==> src/rtl/branch_resolve_if.sv <==
// Commit-to-resolve handshake plus the fetch/predictor feedback and counters
// produced by the branch resolve unit.
interface branch_resolve_if #(
    parameter int CNT_W = 32
);
    logic             commit_valid;
    logic             commit_ready;
    logic [31:0]      commit_pc;
    logic             commit_branch;
    logic             commit_jump;
    logic             commit_jalr;
    logic             commit_prediction;
    logic             commit_taken;
    logic [31:0]      commit_target;
    logic [31:0]      commit_jalr_address;
    logic [3:0]       commit_ras_ptr;
    logic             commit_exception;

    logic             update;
    logic             valid_in;
    logic [31:0]      committed_pc;
    logic [31:0]      pc_update;
    logic             mispredicted;
    logic [3:0]       flush_ptr;
    logic [CNT_W-1:0] branch_count;
    logic [CNT_W-1:0] mispredict_count;

    modport slave (
        input  commit_valid, commit_pc, commit_branch, commit_jump, commit_jalr,
               commit_prediction, commit_taken, commit_target, commit_jalr_address,
               commit_ras_ptr, commit_exception,
        output commit_ready, update, valid_in, committed_pc, pc_update,
               mispredicted, flush_ptr, branch_count, mispredict_count
    );

    modport master (
        output commit_valid, commit_pc, commit_branch, commit_jump, commit_jalr,
               commit_prediction, commit_taken, commit_target, commit_jalr_address,
               commit_ras_ptr, commit_exception,
        input  commit_ready, update, valid_in, committed_pc, pc_update,
               mispredicted, flush_ptr, branch_count, mispredict_count
    );
endinterface

==> src/rtl/branch_resolve.sv <==
// Resolves committed control-flow instructions: detects mispredictions, drives
// the fetch redirect and predictor update, and blocks commit while fetch flushes.
module branch_resolve #(
    parameter int FLUSH_CYCLES = 2,
    parameter int CNT_W        = 32
) (
    input  logic             clk,
    input  logic             reset,
    branch_resolve_if.slave  bus
);
    typedef enum logic {IDLE, FLUSH} state_t;

    state_t           r_state;
    logic [3:0]       r_flushCnt;
    logic             r_update;
    logic             r_validIn;
    logic [31:0]      r_committedPc;
    logic [31:0]      r_pcUpdate;
    logic             r_mispredicted;
    logic [3:0]       r_flushPtr;
    logic [CNT_W-1:0] r_branchCount;
    logic [CNT_W-1:0] r_mispredictCount;

    logic             w_ready;
    logic             w_hs;
    logic             w_isJalr;
    logic             w_isJump;
    logic             w_isBranch;
    logic             w_isCtrl;
    logic             w_live;
    logic             w_mispred;
    logic             w_taken;
    logic [31:0]      w_nextPc;

    assign w_ready    = (r_state == IDLE);
    assign w_hs       = bus.commit_valid && w_ready;

    // Class priority jalr > jump > branch when several flags are set.
    assign w_isJalr   = bus.commit_jalr;
    assign w_isJump   = bus.commit_jump && !bus.commit_jalr;
    assign w_isBranch = bus.commit_branch && !bus.commit_jump && !bus.commit_jalr;
    assign w_isCtrl   = w_isJalr || w_isJump || w_isBranch;

    // A trapping instruction still retires through the handshake but has no branch effect.
    assign w_live     = w_hs && !bus.commit_exception;

    assign w_mispred  = w_live &&
                        ((w_isJalr   && (bus.commit_target != bus.commit_jalr_address)) ||
                         (w_isBranch && (bus.commit_taken  != bus.commit_prediction)));

    assign w_taken    = w_isJalr || w_isJump || (w_isBranch && bus.commit_taken);
    assign w_nextPc   = w_taken ? bus.commit_target : (bus.commit_pc + 32'd4);

    always_ff @(posedge clk) begin
        if (reset) begin
            r_state           <= IDLE;
            r_flushCnt        <= '0;
            r_update          <= 1'b0;
            r_validIn         <= 1'b0;
            r_committedPc     <= '0;
            r_pcUpdate        <= '0;
            r_mispredicted    <= 1'b0;
            r_flushPtr        <= '0;
            r_branchCount     <= '0;
            r_mispredictCount <= '0;
        end else begin
            r_validIn      <= w_live && w_isBranch;
            r_mispredicted <= w_mispred;

            if (w_live && w_isBranch) begin
                r_update      <= bus.commit_taken;
                r_committedPc <= bus.commit_pc;
            end
            if (w_live && w_isCtrl) begin
                r_pcUpdate <= w_nextPc;
            end
            if (w_mispred) begin
                r_flushPtr <= bus.commit_ras_ptr;
            end

            if (w_live && w_isCtrl && (r_branchCount != '1)) begin
                r_branchCount <= r_branchCount + 1'b1;
            end
            if (w_mispred && (r_mispredictCount != '1)) begin
                r_mispredictCount <= r_mispredictCount + 1'b1;
            end

            // Commit stays blocked for FLUSH_CYCLES cycles after a redirect.
            case (r_state)
                IDLE: begin
                    if (w_mispred) begin
                        r_state    <= FLUSH;
                        r_flushCnt <= 4'(FLUSH_CYCLES);
                    end
                end
                FLUSH: begin
                    if (r_flushCnt <= 4'd1) begin
                        r_state    <= IDLE;
                        r_flushCnt <= '0;
                    end else begin
                        r_flushCnt <= r_flushCnt - 4'd1;
                    end
                end
                default: begin
                    r_state    <= IDLE;
                    r_flushCnt <= '0;
                end
            endcase
        end
    end

    assign bus.commit_ready     = w_ready;
    assign bus.update           = r_update;
    assign bus.valid_in         = r_validIn;
    assign bus.committed_pc     = r_committedPc;
    assign bus.pc_update        = r_pcUpdate;
    assign bus.mispredicted     = r_mispredicted;
    assign bus.flush_ptr        = r_flushPtr;
    assign bus.branch_count     = r_branchCount;
    assign bus.mispredict_count = r_mispredictCount;
endmodule

==> src/flat_wrapper.sv <==
// flat-port wrapper written by rule: the top's interface ports become plain ports
module branch_resolve_flat 
#(
    parameter int FLUSH_CYCLES = 2,
    parameter int CNT_W        = 32
)
  (clk, reset, bus_commit_valid, bus_commit_pc, bus_commit_branch, bus_commit_jump, bus_commit_jalr, bus_commit_prediction, bus_commit_taken, bus_commit_target, bus_commit_jalr_address, bus_commit_ras_ptr, bus_commit_exception, bus_commit_ready, bus_update, bus_valid_in, bus_committed_pc, bus_pc_update, bus_mispredicted, bus_flush_ptr, bus_branch_count, bus_mispredict_count);
  branch_resolve_if #(.CNT_W(CNT_W)) bus_i ();
  input  logic clk;
  input  logic reset;
  input wire logic [$bits(bus_i.commit_valid)-1:0] bus_commit_valid;
  input wire logic [$bits(bus_i.commit_pc)-1:0] bus_commit_pc;
  input wire logic [$bits(bus_i.commit_branch)-1:0] bus_commit_branch;
  input wire logic [$bits(bus_i.commit_jump)-1:0] bus_commit_jump;
  input wire logic [$bits(bus_i.commit_jalr)-1:0] bus_commit_jalr;
  input wire logic [$bits(bus_i.commit_prediction)-1:0] bus_commit_prediction;
  input wire logic [$bits(bus_i.commit_taken)-1:0] bus_commit_taken;
  input wire logic [$bits(bus_i.commit_target)-1:0] bus_commit_target;
  input wire logic [$bits(bus_i.commit_jalr_address)-1:0] bus_commit_jalr_address;
  input wire logic [$bits(bus_i.commit_ras_ptr)-1:0] bus_commit_ras_ptr;
  input wire logic [$bits(bus_i.commit_exception)-1:0] bus_commit_exception;
  output wire logic [$bits(bus_i.commit_ready)-1:0] bus_commit_ready;
  output wire logic [$bits(bus_i.update)-1:0] bus_update;
  output wire logic [$bits(bus_i.valid_in)-1:0] bus_valid_in;
  output wire logic [$bits(bus_i.committed_pc)-1:0] bus_committed_pc;
  output wire logic [$bits(bus_i.pc_update)-1:0] bus_pc_update;
  output wire logic [$bits(bus_i.mispredicted)-1:0] bus_mispredicted;
  output wire logic [$bits(bus_i.flush_ptr)-1:0] bus_flush_ptr;
  output wire logic [$bits(bus_i.branch_count)-1:0] bus_branch_count;
  output wire logic [$bits(bus_i.mispredict_count)-1:0] bus_mispredict_count;
  assign bus_i.commit_valid = bus_commit_valid;
  assign bus_i.commit_pc = bus_commit_pc;
  assign bus_i.commit_branch = bus_commit_branch;
  assign bus_i.commit_jump = bus_commit_jump;
  assign bus_i.commit_jalr = bus_commit_jalr;
  assign bus_i.commit_prediction = bus_commit_prediction;
  assign bus_i.commit_taken = bus_commit_taken;
  assign bus_i.commit_target = bus_commit_target;
  assign bus_i.commit_jalr_address = bus_commit_jalr_address;
  assign bus_i.commit_ras_ptr = bus_commit_ras_ptr;
  assign bus_i.commit_exception = bus_commit_exception;
  assign bus_commit_ready = bus_i.commit_ready;
  assign bus_update = bus_i.update;
  assign bus_valid_in = bus_i.valid_in;
  assign bus_committed_pc = bus_i.committed_pc;
  assign bus_pc_update = bus_i.pc_update;
  assign bus_mispredicted = bus_i.mispredicted;
  assign bus_flush_ptr = bus_i.flush_ptr;
  assign bus_branch_count = bus_i.branch_count;
  assign bus_mispredict_count = bus_i.mispredict_count;
  branch_resolve #(.FLUSH_CYCLES(FLUSH_CYCLES), .CNT_W(CNT_W)) u_core (.clk(clk), .reset(reset), .bus(bus_i));
endmodule
==> config.mk <==
export PLATFORM = asap7
export DESIGN_NAME = branch_resolve_flat
export DESIGN_NICKNAME = d
export VERILOG_FILES = /design/src/rtl/branch_resolve_if.sv /design/src/rtl/branch_resolve.sv /design/src/flat_wrapper.sv
export SDC_FILE = /design/constraint.sdc
export NUM_CORES = 1
export LEC_CHECK = 0
export ABC_AREA = 1
export ABC_CLOCK_PERIOD_IN_PS = 620
export BUFFER_PORTS_ARGS = -buffer_cell BUFx2_ASAP7_75t_R
export CELL_PAD_IN_SITES_DETAIL_PLACEMENT = 1
export CELL_PAD_IN_SITES_GLOBAL_PLACEMENT = 1
export CORE_MARGIN = 1.2
export CORE_UTILIZATION = 25
export CORNER = BC
export DETAILED_ROUTE_END_ITERATION = 8
export GPL_TIMING_DRIVEN = 1
export PLACE_DENSITY = 0.55
export SLEW_MARGIN = 20
export SYNTH_ARGS = -nofsm -noshare
export SYNTH_HDL_FRONTEND = slang
export SYNTH_SLANG_ARGS = --single-unit
==> constraint.sdc <==
# times in ps, capacitances in fF
create_clock -name clk -period 620 [get_ports clk]
set_input_delay 62 -clock clk [delete_from_list [all_inputs] [get_ports clk]]
set_output_delay 62 -clock clk [all_outputs]
set_load 5 [all_outputs]
==> results of run 1 <==
-- metal layers --
metal | wire [µm] | vias up
M1 | - | 4117
M2 | 1710 | 5662
M3 | 1740 | 432
M4 | 297 | 131
M5 | 139 | 0
M6 | 0 | 0
M7 | 0 | -
-- registers in the layout, summed over array words and instances, names as in the netlist --
signal and cells:
u_core.bus.branch_count 32, u_core.bus.committed_pc 32, u_core.bus.mispredict_count 32, u_core.bus.pc_update 32
u_core.bus.flush_ptr 4, u_core.r_flushCnt 4, u_core.bus.mispredicted 1, u_core.bus.update 1
u_core.bus.valid_in 1, u_core.r_state 1
-- cell usage after synthesis, types with 3 or more instances --
cell type	count	area [µm²]
AND2x2	45	3.94
AND3x1	44	3.85
AND4x1	3	0.306
AO21x1	41	3.59
AOI21x1	89	10.4
BUFx2	34	2.48
BUFx3	6	0.525
BUFx6f	4	0.583
DFFHQNx1	140	40.8
INVx1	174	7.61
INVx2	12	0.700
NAND2x1	158	13.8
NAND2x2	8	1.17
NAND3x1	23	3.69
NOR2x1	95	8.31
NOR2x2	5	0.729
NOR3x1	9	1.44
OA211x2	4	0.467
OA21x2	115	11.7
OAI21x1	39	4.55
OR4x1	6	0.612
XNOR2x2	33	5.29
XOR2x2	64	10.3
-- worst paths after layout --
path	cells past startpoint	end	slack (ps)	from
min reg2reg	1	u_core.bus.flush_ptr[2]	36	u_core.bus.flush_ptr[2]
min	2	u_core.bus.committed_pc[12]	14	bus_commit_pc[12]
max reg2reg	8	u_core.bus.branch_count[12]	293	u_core.r_state
max	8	u_core.bus.branch_count[12]	293	u_core.r_state
-- cells by family after synthesis --
kind of cell | after synthesis | synth area share [%]
flops | 140 | 29.4
buf+inv | 232 | 8.83
simple gates | 402 | 28.0
xor+xnor | 97 | 11.2
compound gates | 291 | 22.5
-- metrics by stage --
stage / cells / instance area, µm² / setup WS, ps / power [mW]
finish: 1573 / 167 / 293 / 1.06
global route: 1573 / 167 / 274 / 1.09
CTS: 1573 / 167 / 294 / 1.07
detailed placement: 1541 / 158 / 261 / 0.534
global placement: 1541 / 158 / 262 / 0.533
floorplan: 1162 / 139 / 378 / 0.487
-- layout make-up --
type	count	area, µm²
clock buffers	28	7.77
flip-flops and latches	140	40.8
inverters	187	8.41
fillers	3092	379
multi-input cells	790	85.6
repair buffers	252	18.5
clock inverters	4	0.365
well taps	172	5.02
-- power groups by stage --
| stage | combinational, mW | clock (mW) | sequential, mW |
|---|---|---|---|
| final | 0.164 | 0.535 | 0.358 |
| after global routing | 0.172 | 0.558 | 0.358 |
| after CTS | 0.166 | 0.545 | 0.358 |
| after detailed placement | 0.166 | 0 | 0.368 |
| after global placement | 0.165 | 0 | 0.368 |
| after floorplan | 0.120 | 0 | 0.367 |
==> flow_metrics.tcl, run 1 <==
set metrics [dict create \
    status "finished clean" \
    syn_to_final_growth_pct 20.1 \
    cp_launch_type "flip-flop" \
    postSynthAreaPerCell_um2 0.119 \
    placeableCoreArea_um2 545 \
    worst_hold_path_type "in2reg" \
    arrival_ps 379 \
    vias_per_cell 6.57 \
    clock_skew_ps 5.93 \
    clk_transition_reported_paths_ps 12 \
    wirelength_um 3890 \
    clkSinkCount 140 \
    n_antenna_cell 0 \
    proportion_of_register_bits_with_asynchronous_set_or_reset_after_synthesis_pct 0 \
    die_h_um 25.9 \
    power-per-cell-area_mw_per_mm2 6350 \
    pin_count 245 \
    yosysUniqueCellTypes 34 \
    slowest_stage "AO21x1" \
    timing.max_slew.rel_slack_pct 32.0 \
    tritoncts.num_buffers 17 \
    highest_count_cells_in_the_layout_ignoring_fill_and_taps "247 x BUFx2, 173 x INVx1, 158 x NAND2x1" \
    power.ir.vdd_worst_uv 1860 \
    grt_max_degree 47 \
    crit_chain "NAND3x1 -> AO21x1 -> NOR2x1 -> NAND2x2 -> NOR2x1 -> NAND2x1 -> NAND2x1 -> NOR2x1" \
    seq_total_area_yosys_pct 29.4 \
    drt_iter0_drc 101 \
    yosysWarnings 1 \
    gpl.final_weighted_congestion 0.534 \
    hpwl_um 3020 \
    count_of_buffer_and_inverter_cells_on_the_critical_path 0 \
    setup.worst_path.class "reg2reg" \
    floorplan.initialDensity_pct 25.4 \
    grt-busiest-layer "M2" \
    tns_ps 0 \
    power.combinational.fraction_pct 15.5 \
    leading_cell_type_in_the_layout_fill_and_taps_excluded "BUFx2" \
    ctsLongestPathBuffers 2 \
    cts_hold_buf 0 \
    antenna_left 0 \
    critical_path.max_stage_delay_ps 69 \
    p_clk_share_pct 50.6 \
    yosys_most_used_dff "DFFHQNx1" \
    max_clock_freq_ghz 3.06 \
    max_slew.worst_pin.slew_ps 218 \
    num_vias 10342 \
    post_cts.resized_instances 0 \
    final.period_utilization_pct 52.8 \
    gr_util_all_layers_pct 7.05 \
    worst_skew_pair.late_latency_ps 63 \
    finalSetupViolations 0 \
    cts_root_buf "BUFx8" \
    synth.cell_area_um2 139 \
    grt_util_m2_pct 16.0 \
    wl_per_cell_um 2.47 \
    groute.layer.m4.usage_pct 3.14 \
    cp_common_cell "NOR2x1" \
    timing.critical_path.fanout_max 22 \
    grt_pass1_wl_um 5770 \
    cts_tree "built" \
    timing.critical_path.max_delay_family "simple AND/OR/NAND/NOR gates" \
    power.share.switching_pct 25.2 \
    first_global_vias 10244 \
    buffer_ports.inserted 244 \
    power.net_switching_mw 0.267 \
    finalCoreUtilization_pct 30.5 \
    finalHoldWorstSlack_ps 13.9 \
    grt-ovfl-total 0 \
    post-route-min-period_ps 327 \
    report.final.slew_viol_count 0 \
    synth_nets 1271 \
    intPower_mw 0.790 \
    fp-row-count 86 \
    power.leakage_nw 111 \
    post_route_cells_drive_above_1_share_pct 41.1 \
    critPathCaptureType "flip-flop" \
    layout.nets 1497 \
    die_area_um2 673 \
    cap_viol_max_count 0 \
    netlist_instances 1162 \
    hold_viol_final 0 \
    critPathRequiredTime_ps 671 \
    drt_pass1_iterations 3 \
    cts_post_setup_buffers_inserted 0 \
    grtUsagem3_pct 13.1 \
    die_w_um 25.9 \
    setup_repair_after_global_routing_missed_its_margin "false" \
    cts-htree-levels 4 \
    share_seq_of_total_power_pct 33.9 \
    drc_errors 0 \
    synth_seq_cells 140 \
]
Power figures use the tool's default switching activity.
==> run 2, diff against run 1 <==
Settings changed: ABC_AREA 1 to 0, ABC_CLOCK_PERIOD_IN_PS 620 to 290, PLACE_DENSITY 0.55 to 0.58.
Clock period 620 ps to 290 ps, I/O delays scaled along.
==> flow_metrics.tcl, run 2 <==
set metrics [dict create \
    holdPathEnd "u_core.bus.pc_update[7]" \
    seq_total_area_yosys_pct 37.2 \
    cap_viol_max_count 0 \
    grt_pass1_wl_um 5140 \
    yosysUniqueCellTypes 31 \
    worst_hold_path_type "in2reg" \
    synth_nets 983 \
    synthTopCellsByArea "DFFHQNx1 37%, OA211x2 7.0%, INVx1 6.0%" \
    cp_launch_type "flip-flop" \
    cts_post_setup_buffers_inserted 0 \
    power.ir.vdd_worst_uv 6860 \
    power.leakage_nw 96.3 \
    critical_path.max_stage_delay_ps 48 \
    setup.worst_path.class "reg2reg" \
    die_h_um 23.4 \
    grt-ovfl-total 0 \
    hpwl_um 2600 \
    netlist.top_cell.by_area "DFFHQNx1" \
    n_antenna_cell 0 \
    ys_top_cells_by_count "150 x INVx1, 140 x DFFHQNx1, 75 x NAND2x1" \
    synthMostInstantiatedCell "INVx1" \
    grt_max_degree 107 \
    drt_pass1_iterations 4 \
    place_area_um2 132 \
    synth_seq_cells 140 \
    slowest_stage "OR5x1" \
    setup_repair_after_global_routing_missed_its_margin "false" \
    floorplan.initialDensity_pct 25.3 \
    synth_largest_type_area_fraction_pct 37.2 \
    buffer_ports.inserted 244 \
    placeableCoreArea_um2 434 \
    worst_skew_pair.late_latency_ps 68 \
    num-fill-cells 2577 \
    post_route_cells_drive_above_1_share_pct 49.2 \
    drc_errors 0 \
    numPlacedInstances 1255 \
    fp-row-count 77 \
    wl_per_cell_um 2.48 \
    pin_count 245 \
    cts_root_buf "BUFx4" \
    clk_transition_reported_paths_ps 13 \
    wirelength_um 3450 \
    ctsLongestPathBuffers 2 \
    clkSinkCount 140 \
    timing.critical_path.max_delay_family "simple AND/OR/NAND/NOR gates" \
    postSynthAreaPerCell_um2 0.126 \
    synth.cell_area_um2 110 \
    cp_common_cell "OR5x1" \
    timing.max_slew.rel_slack_pct 40.4 \
    num_vias 9046 \
    final.period_utilization_pct 96.4 \
    finalSetupViolations 0 \
    power-per-cell-area_mw_per_mm2 13600 \
    cts_hold_buf 100 \
    leading_cell_type_in_the_layout_fill_and_taps_excluded "BUFx2" \
    cts_tree "built" \
    layout.nets 1334 \
    die_area_um2 546 \
    tritoncts.num_buffers 17 \
    netlist_instances 874 \
    antenna_left 0 \
    whs_path_depth 5 \
    crit_chain "OR5x1 -> OR4x1 -> OR3x2 -> OR5x1 -> OR5x1 -> OA21x2 -> NOR2x2" \
    status "finished clean" \
    r2r_cells 7 \
    die_w_um 23.4 \
    clock_skew_ps 5.35 \
    gpl.final_weighted_congestion 0.547 \
    max_clock_freq_ghz 3.58 \
    gr_util_all_layers_pct 7.77 \
    critPathCaptureType "flip-flop" \
    count_of_buffer_and_inverter_cells_on_the_critical_path 0 \
    post-route-min-period_ps 280 \
    arrival_ps 335 \
    holdCritStartpoint "bus_commit_target[7]" \
    ff_latch_area_um2 40.8 \
    worstReg2RegStart "u_core.bus.branch_count[1]" \
    timing.critical_path.fanout_max 7 \
    stdcell_area_um2 145 \
    reg2reg_setup_slack_ps 10 \
    syn_to_final_growth_pct 32.4 \
    hold_viol_final 0 \
    rr_endpoint "u_core.bus.branch_count[31]" \
    first_global_vias 9161 \
    vias_per_cell 6.51 \
    max_slew.worst_pin.slew_ps 191 \
    proportion_of_register_bits_with_asynchronous_set_or_reset_after_synthesis_pct 0 \
    yosys_most_used_dff "DFFHQNx1" \
    tns_ps 0 \
    drt_iter0_drc 142 \
    post_layout_nonfiller_instances 1390 \
    yosysWarnings 1 \
    post_cts.resized_instances 0 \
    highest_count_cells_in_the_layout_ignoring_fill_and_taps "349 x BUFx2, 149 x INVx1, 140 x DFFHQNx1" \
    multi_input_gate_area_um2 59.3 \
    report.final.slew_viol_count 0 \
    critPathRequiredTime_ps 345 \
    cts-htree-levels 4 \
]
==> run 2: final cells by class <==
type,instances,area share [%]
Clock buffer,26,4.10
Clock inverter,4,0.241
Inverter,150,4.52
Multi-Input combinational cell,541,40.7
Sequential cell,140,28.1
Tap cell,154,3.09
Timing Repair Buffer,375,19.3
==> run 2: logic make-up (layout without fill, tap and decap cells) <==
kind of cell    Yosys count  in the layout  share of synthesized area, %
compound gates          176            176                          18.6
xor+xnor                 71             71                          10.4
buf+inv                 193            555                          8.91
simple gates            294            294                          24.9
flops                   140            140                          37.2
==> run 2: metrics by stage <==
step | setup slack (ps) | util, % | hold slack (ps) | power, mW
finish | 10.3 | 33.5 | 6.17 | 1.98
CTS | 12.7 | 33.4 | 0.498 | 2.00
global route | 1.85 | 33.5 | 0.348 | 2.04
global placement | 10.3 | 30.3 | 36.6 | 1.06
detailed placement | 9.48 | 30.3 | 36.2 | 1.06
floorplan | 1.82 | - | 34.6 | 0.963
==> run 2: worst max-delay path by stage <==
stage	from	endpoint	slack, ps	cells past startpoint
2_1_floorplan	u_core.bus.branch_count[3]	u_core.bus.branch_count[31]	2	8
3_3_place_gp	u_core.bus.branch_count[4]	u_core.bus.branch_count[18]	10	8
3_5_place_dp	u_core.bus.branch_count[1]	u_core.bus.branch_count[18]	9	8
4_1_cts	u_core.bus.branch_count[1]	u_core.bus.branch_count[31]	13	7
5_1_grt	u_core.bus.branch_count[1]	u_core.bus.branch_count[31]	2	7
6_report	u_core.bus.branch_count[1]	u_core.bus.branch_count[31]	10	7
==> run 2: worst reg2reg max path, stage by stage (launching register included) <==
cell      delay, ps
DFFHQNx1         41
OR5x1            43
OR4x1            33
OR3x2            27
OR5x1            48
OR5x1            45
OA21x2           24
NOR2x2            7
==> run 2: layer usage <==
metal	wire length, µm	GRT usage [%]	part of all wire, %
M7	0	0	0
M6	0	0	0
M5	127	2.46	3.7
M4	367	4.49	11
M3	1560	14.7	45
M2	1390	16.6	40
==> run 2: report_power, final <==
group	leakage [nW]	internal, mW	switching, mW
logic	67.2	0.149	0.149
clock network	6.07	0.597	0.320
registers	23.0	0.755	0.0114
total	96.3	1.50	0.480
==> run 3, diff against run 2 <==
Settings changed: CTS_BUF_LIST set to BUFx2_ASAP7_75t_R.
==> flow_metrics.tcl, run 3 (same netlist as run 2, synthesis figures left out) <==
set metrics [dict create \
    buffer_ports.inserted 244 \
    grt_pass1_wl_um 5240 \
    die_w_um 23.4 \
    hpwl_um 2600 \
    tns_ps 0 \
    power.ir.vdd_worst_uv 3080 \
    finalCoreUtilization_pct 33.6 \
    finalSetupViolations 0 \
    worst_hold_path_type "in2reg" \
    leading_cell_type_in_the_layout_fill_and_taps_excluded "BUFx2" \
    clk_transition_reported_paths_ps 30 \
    critPathRequiredTime_ps 349 \
    drt_pass1_iterations 4 \
    grt_max_degree 107 \
    clock_skew_ps 4.09 \
    power-per-cell-area_mw_per_mm2 10100 \
    drt_iter0_drc 125 \
    syn_to_final_growth_pct 32.9 \
    worstReg2RegStart "u_core.bus.branch_count[1]" \
    n_antenna_cell 0 \
    floorplan.initialDensity_pct 25.3 \
    grt-busiest-layer "M2" \
    wirelength_um 3600 \
    grt_util_m2_pct 16.8 \
    arrival_ps 341 \
    max_clock_freq_ghz 3.55 \
    antenna_left 0 \
    overall_power_after_layout_mw 1.47 \
    vias_per_cell 6.44 \
    status "finished clean" \
    cp_launch_type "flip-flop" \
    timing.critical_path.fanout_max 7 \
    cap_viol_max_count 0 \
    gr_util_all_layers_pct 7.92 \
    post_route_cells_drive_above_1_share_pct 51.7 \
    die_area_um2 546 \
    hold_viol_final 0 \
    die_h_um 23.4 \
    max_slew.worst_pin.slew_ps 188 \
    first_global_vias 9379 \
    setup.worst_path.class "reg2reg" \
    holdCritStartpoint "bus_commit_target[28]" \
    grt-ovfl-total 0 \
    fp-row-count 77 \
    multi_input_gate_area_um2 59.3 \
    pin_count 245 \
    clkSinkCount 140 \
    placeableCoreArea_um2 434 \
    ff_latch_area_um2 40.8 \
    placement.setup.worst_slack_ps 9.48 \
    crit_path_start "u_core.bus.branch_count[1]" \
    post-route-min-period_ps 282 \
    cts_tree "built" \
    report.final.slew_viol_count 0 \
    power.leakage_nw 94.6 \
    critPathCaptureType "flip-flop" \
    wl_per_cell_um 2.48 \
    layout.nets 1397 \
    drc_errors 0 \
    post_cts.resized_instances 0 \
    timing.max_slew.rel_slack_pct 41.2 \
    ctsLongestPathBuffers 2 \
    finalWorstSetupSlack_ps 8.15 \
    num-fill-cells 2642 \
    gpl.final_weighted_congestion 0.547 \
    final.period_utilization_pct 97.2 \
    tritoncts.num_buffers 17 \
    setup_repair_after_global_routing_missed_its_margin "false" \
    num_vias 9362 \
    highest_count_cells_in_the_layout_ignoring_fill_and_taps "429 x BUFx2, 149 x INVx1, 140 x DFFHQNx1" \
    grtUsagem3_pct 15.0 \
    cts-htree-levels 4 \
    cts_root_buf "BUFx2" \
    groute.layer.m4.usage_pct 4.69 \
    worst_skew_pair.late_latency_ps 66 \
]
[run 3: cell count changes in the layout (fill, tap and decap cells not counted)]
cell / before / now
BUFx10: 16 / 0
INVx4: 0 / 3
BUFx2: 349 / 429
BUFx12: 5 / 0
INVx2: 1 / 7
BUFx4: 1 / 0
BUFx24: 3 / 0
BUFx4f: 1 / 0
[run 3: final timing paths]
path | end | slack [ps] | depth (start not counted)
worst min register to register | u_core.r_flushCnt[3] | 37 | 1
worst max register to register | u_core.bus.branch_count[18] | 8 | 8
worst min-delay path | u_core.bus.pc_update[28] | 12 | 5
worst max-delay path | u_core.bus.branch_count[18] | 8 | 8
[run 3: final cells by class]
type	count	area share (%)
Inverter	150	4.51
Timing Repair Buffer	438	22.3
Clock inverter	13	0.659
Sequential cell	140	28.0
Tap cell	154	3.08
Multi-Input combinational cell	541	40.6
Clock buffer	17	0.849
[run 3: power breakdown]
part / leakage [nW] / internal, mW / switching [mW] / total (mW)
logic: 70.2 / 0.162 / 0.154 / 0.316
clock network: 1.39 / 0.103 / 0.294 / 0.397
registers: 23.0 / 0.749 / 0.0113 / 0.760
[run 3: critical path: stages (launching register included)]
cell and delay [ps]:
DFFHQNx1 44, OR5x1 43, OR4x1 33, OR3x2 26, OR5x1 48, BUFx3 22, OR2x2 20, XNOR2x2 21
AND2x2 14
[run 3: what timing repair did]
| action | CTS | global route |
|---|---|---|
| setup endpoints to repair | 0 | 0 |
| hold buffers | 145 | 23 |
| setup buffers | 0 | 0 |
| endpoints found under the hold margin | 75 | 25 |
[run 3: layer usage]
metal	routed length, µm	part of all wire (%)	vias up
M1	-	-	3746
M2	1420	39	5030
M3	1670	46	464
M4	387	11	122
M5	122	3.4	0
M6	0	0	0
M7	0	0	-
[run 3: through the flow]
stage	cell area, µm²	instances	hold WS (ps)
global route	146	1453	0.227
CTS	144	1430	0.0548
finish	146	1453	11.8
detailed placement	132	1255	36.2
floorplan	110	874	34.6
global placement	132	1255	36.6
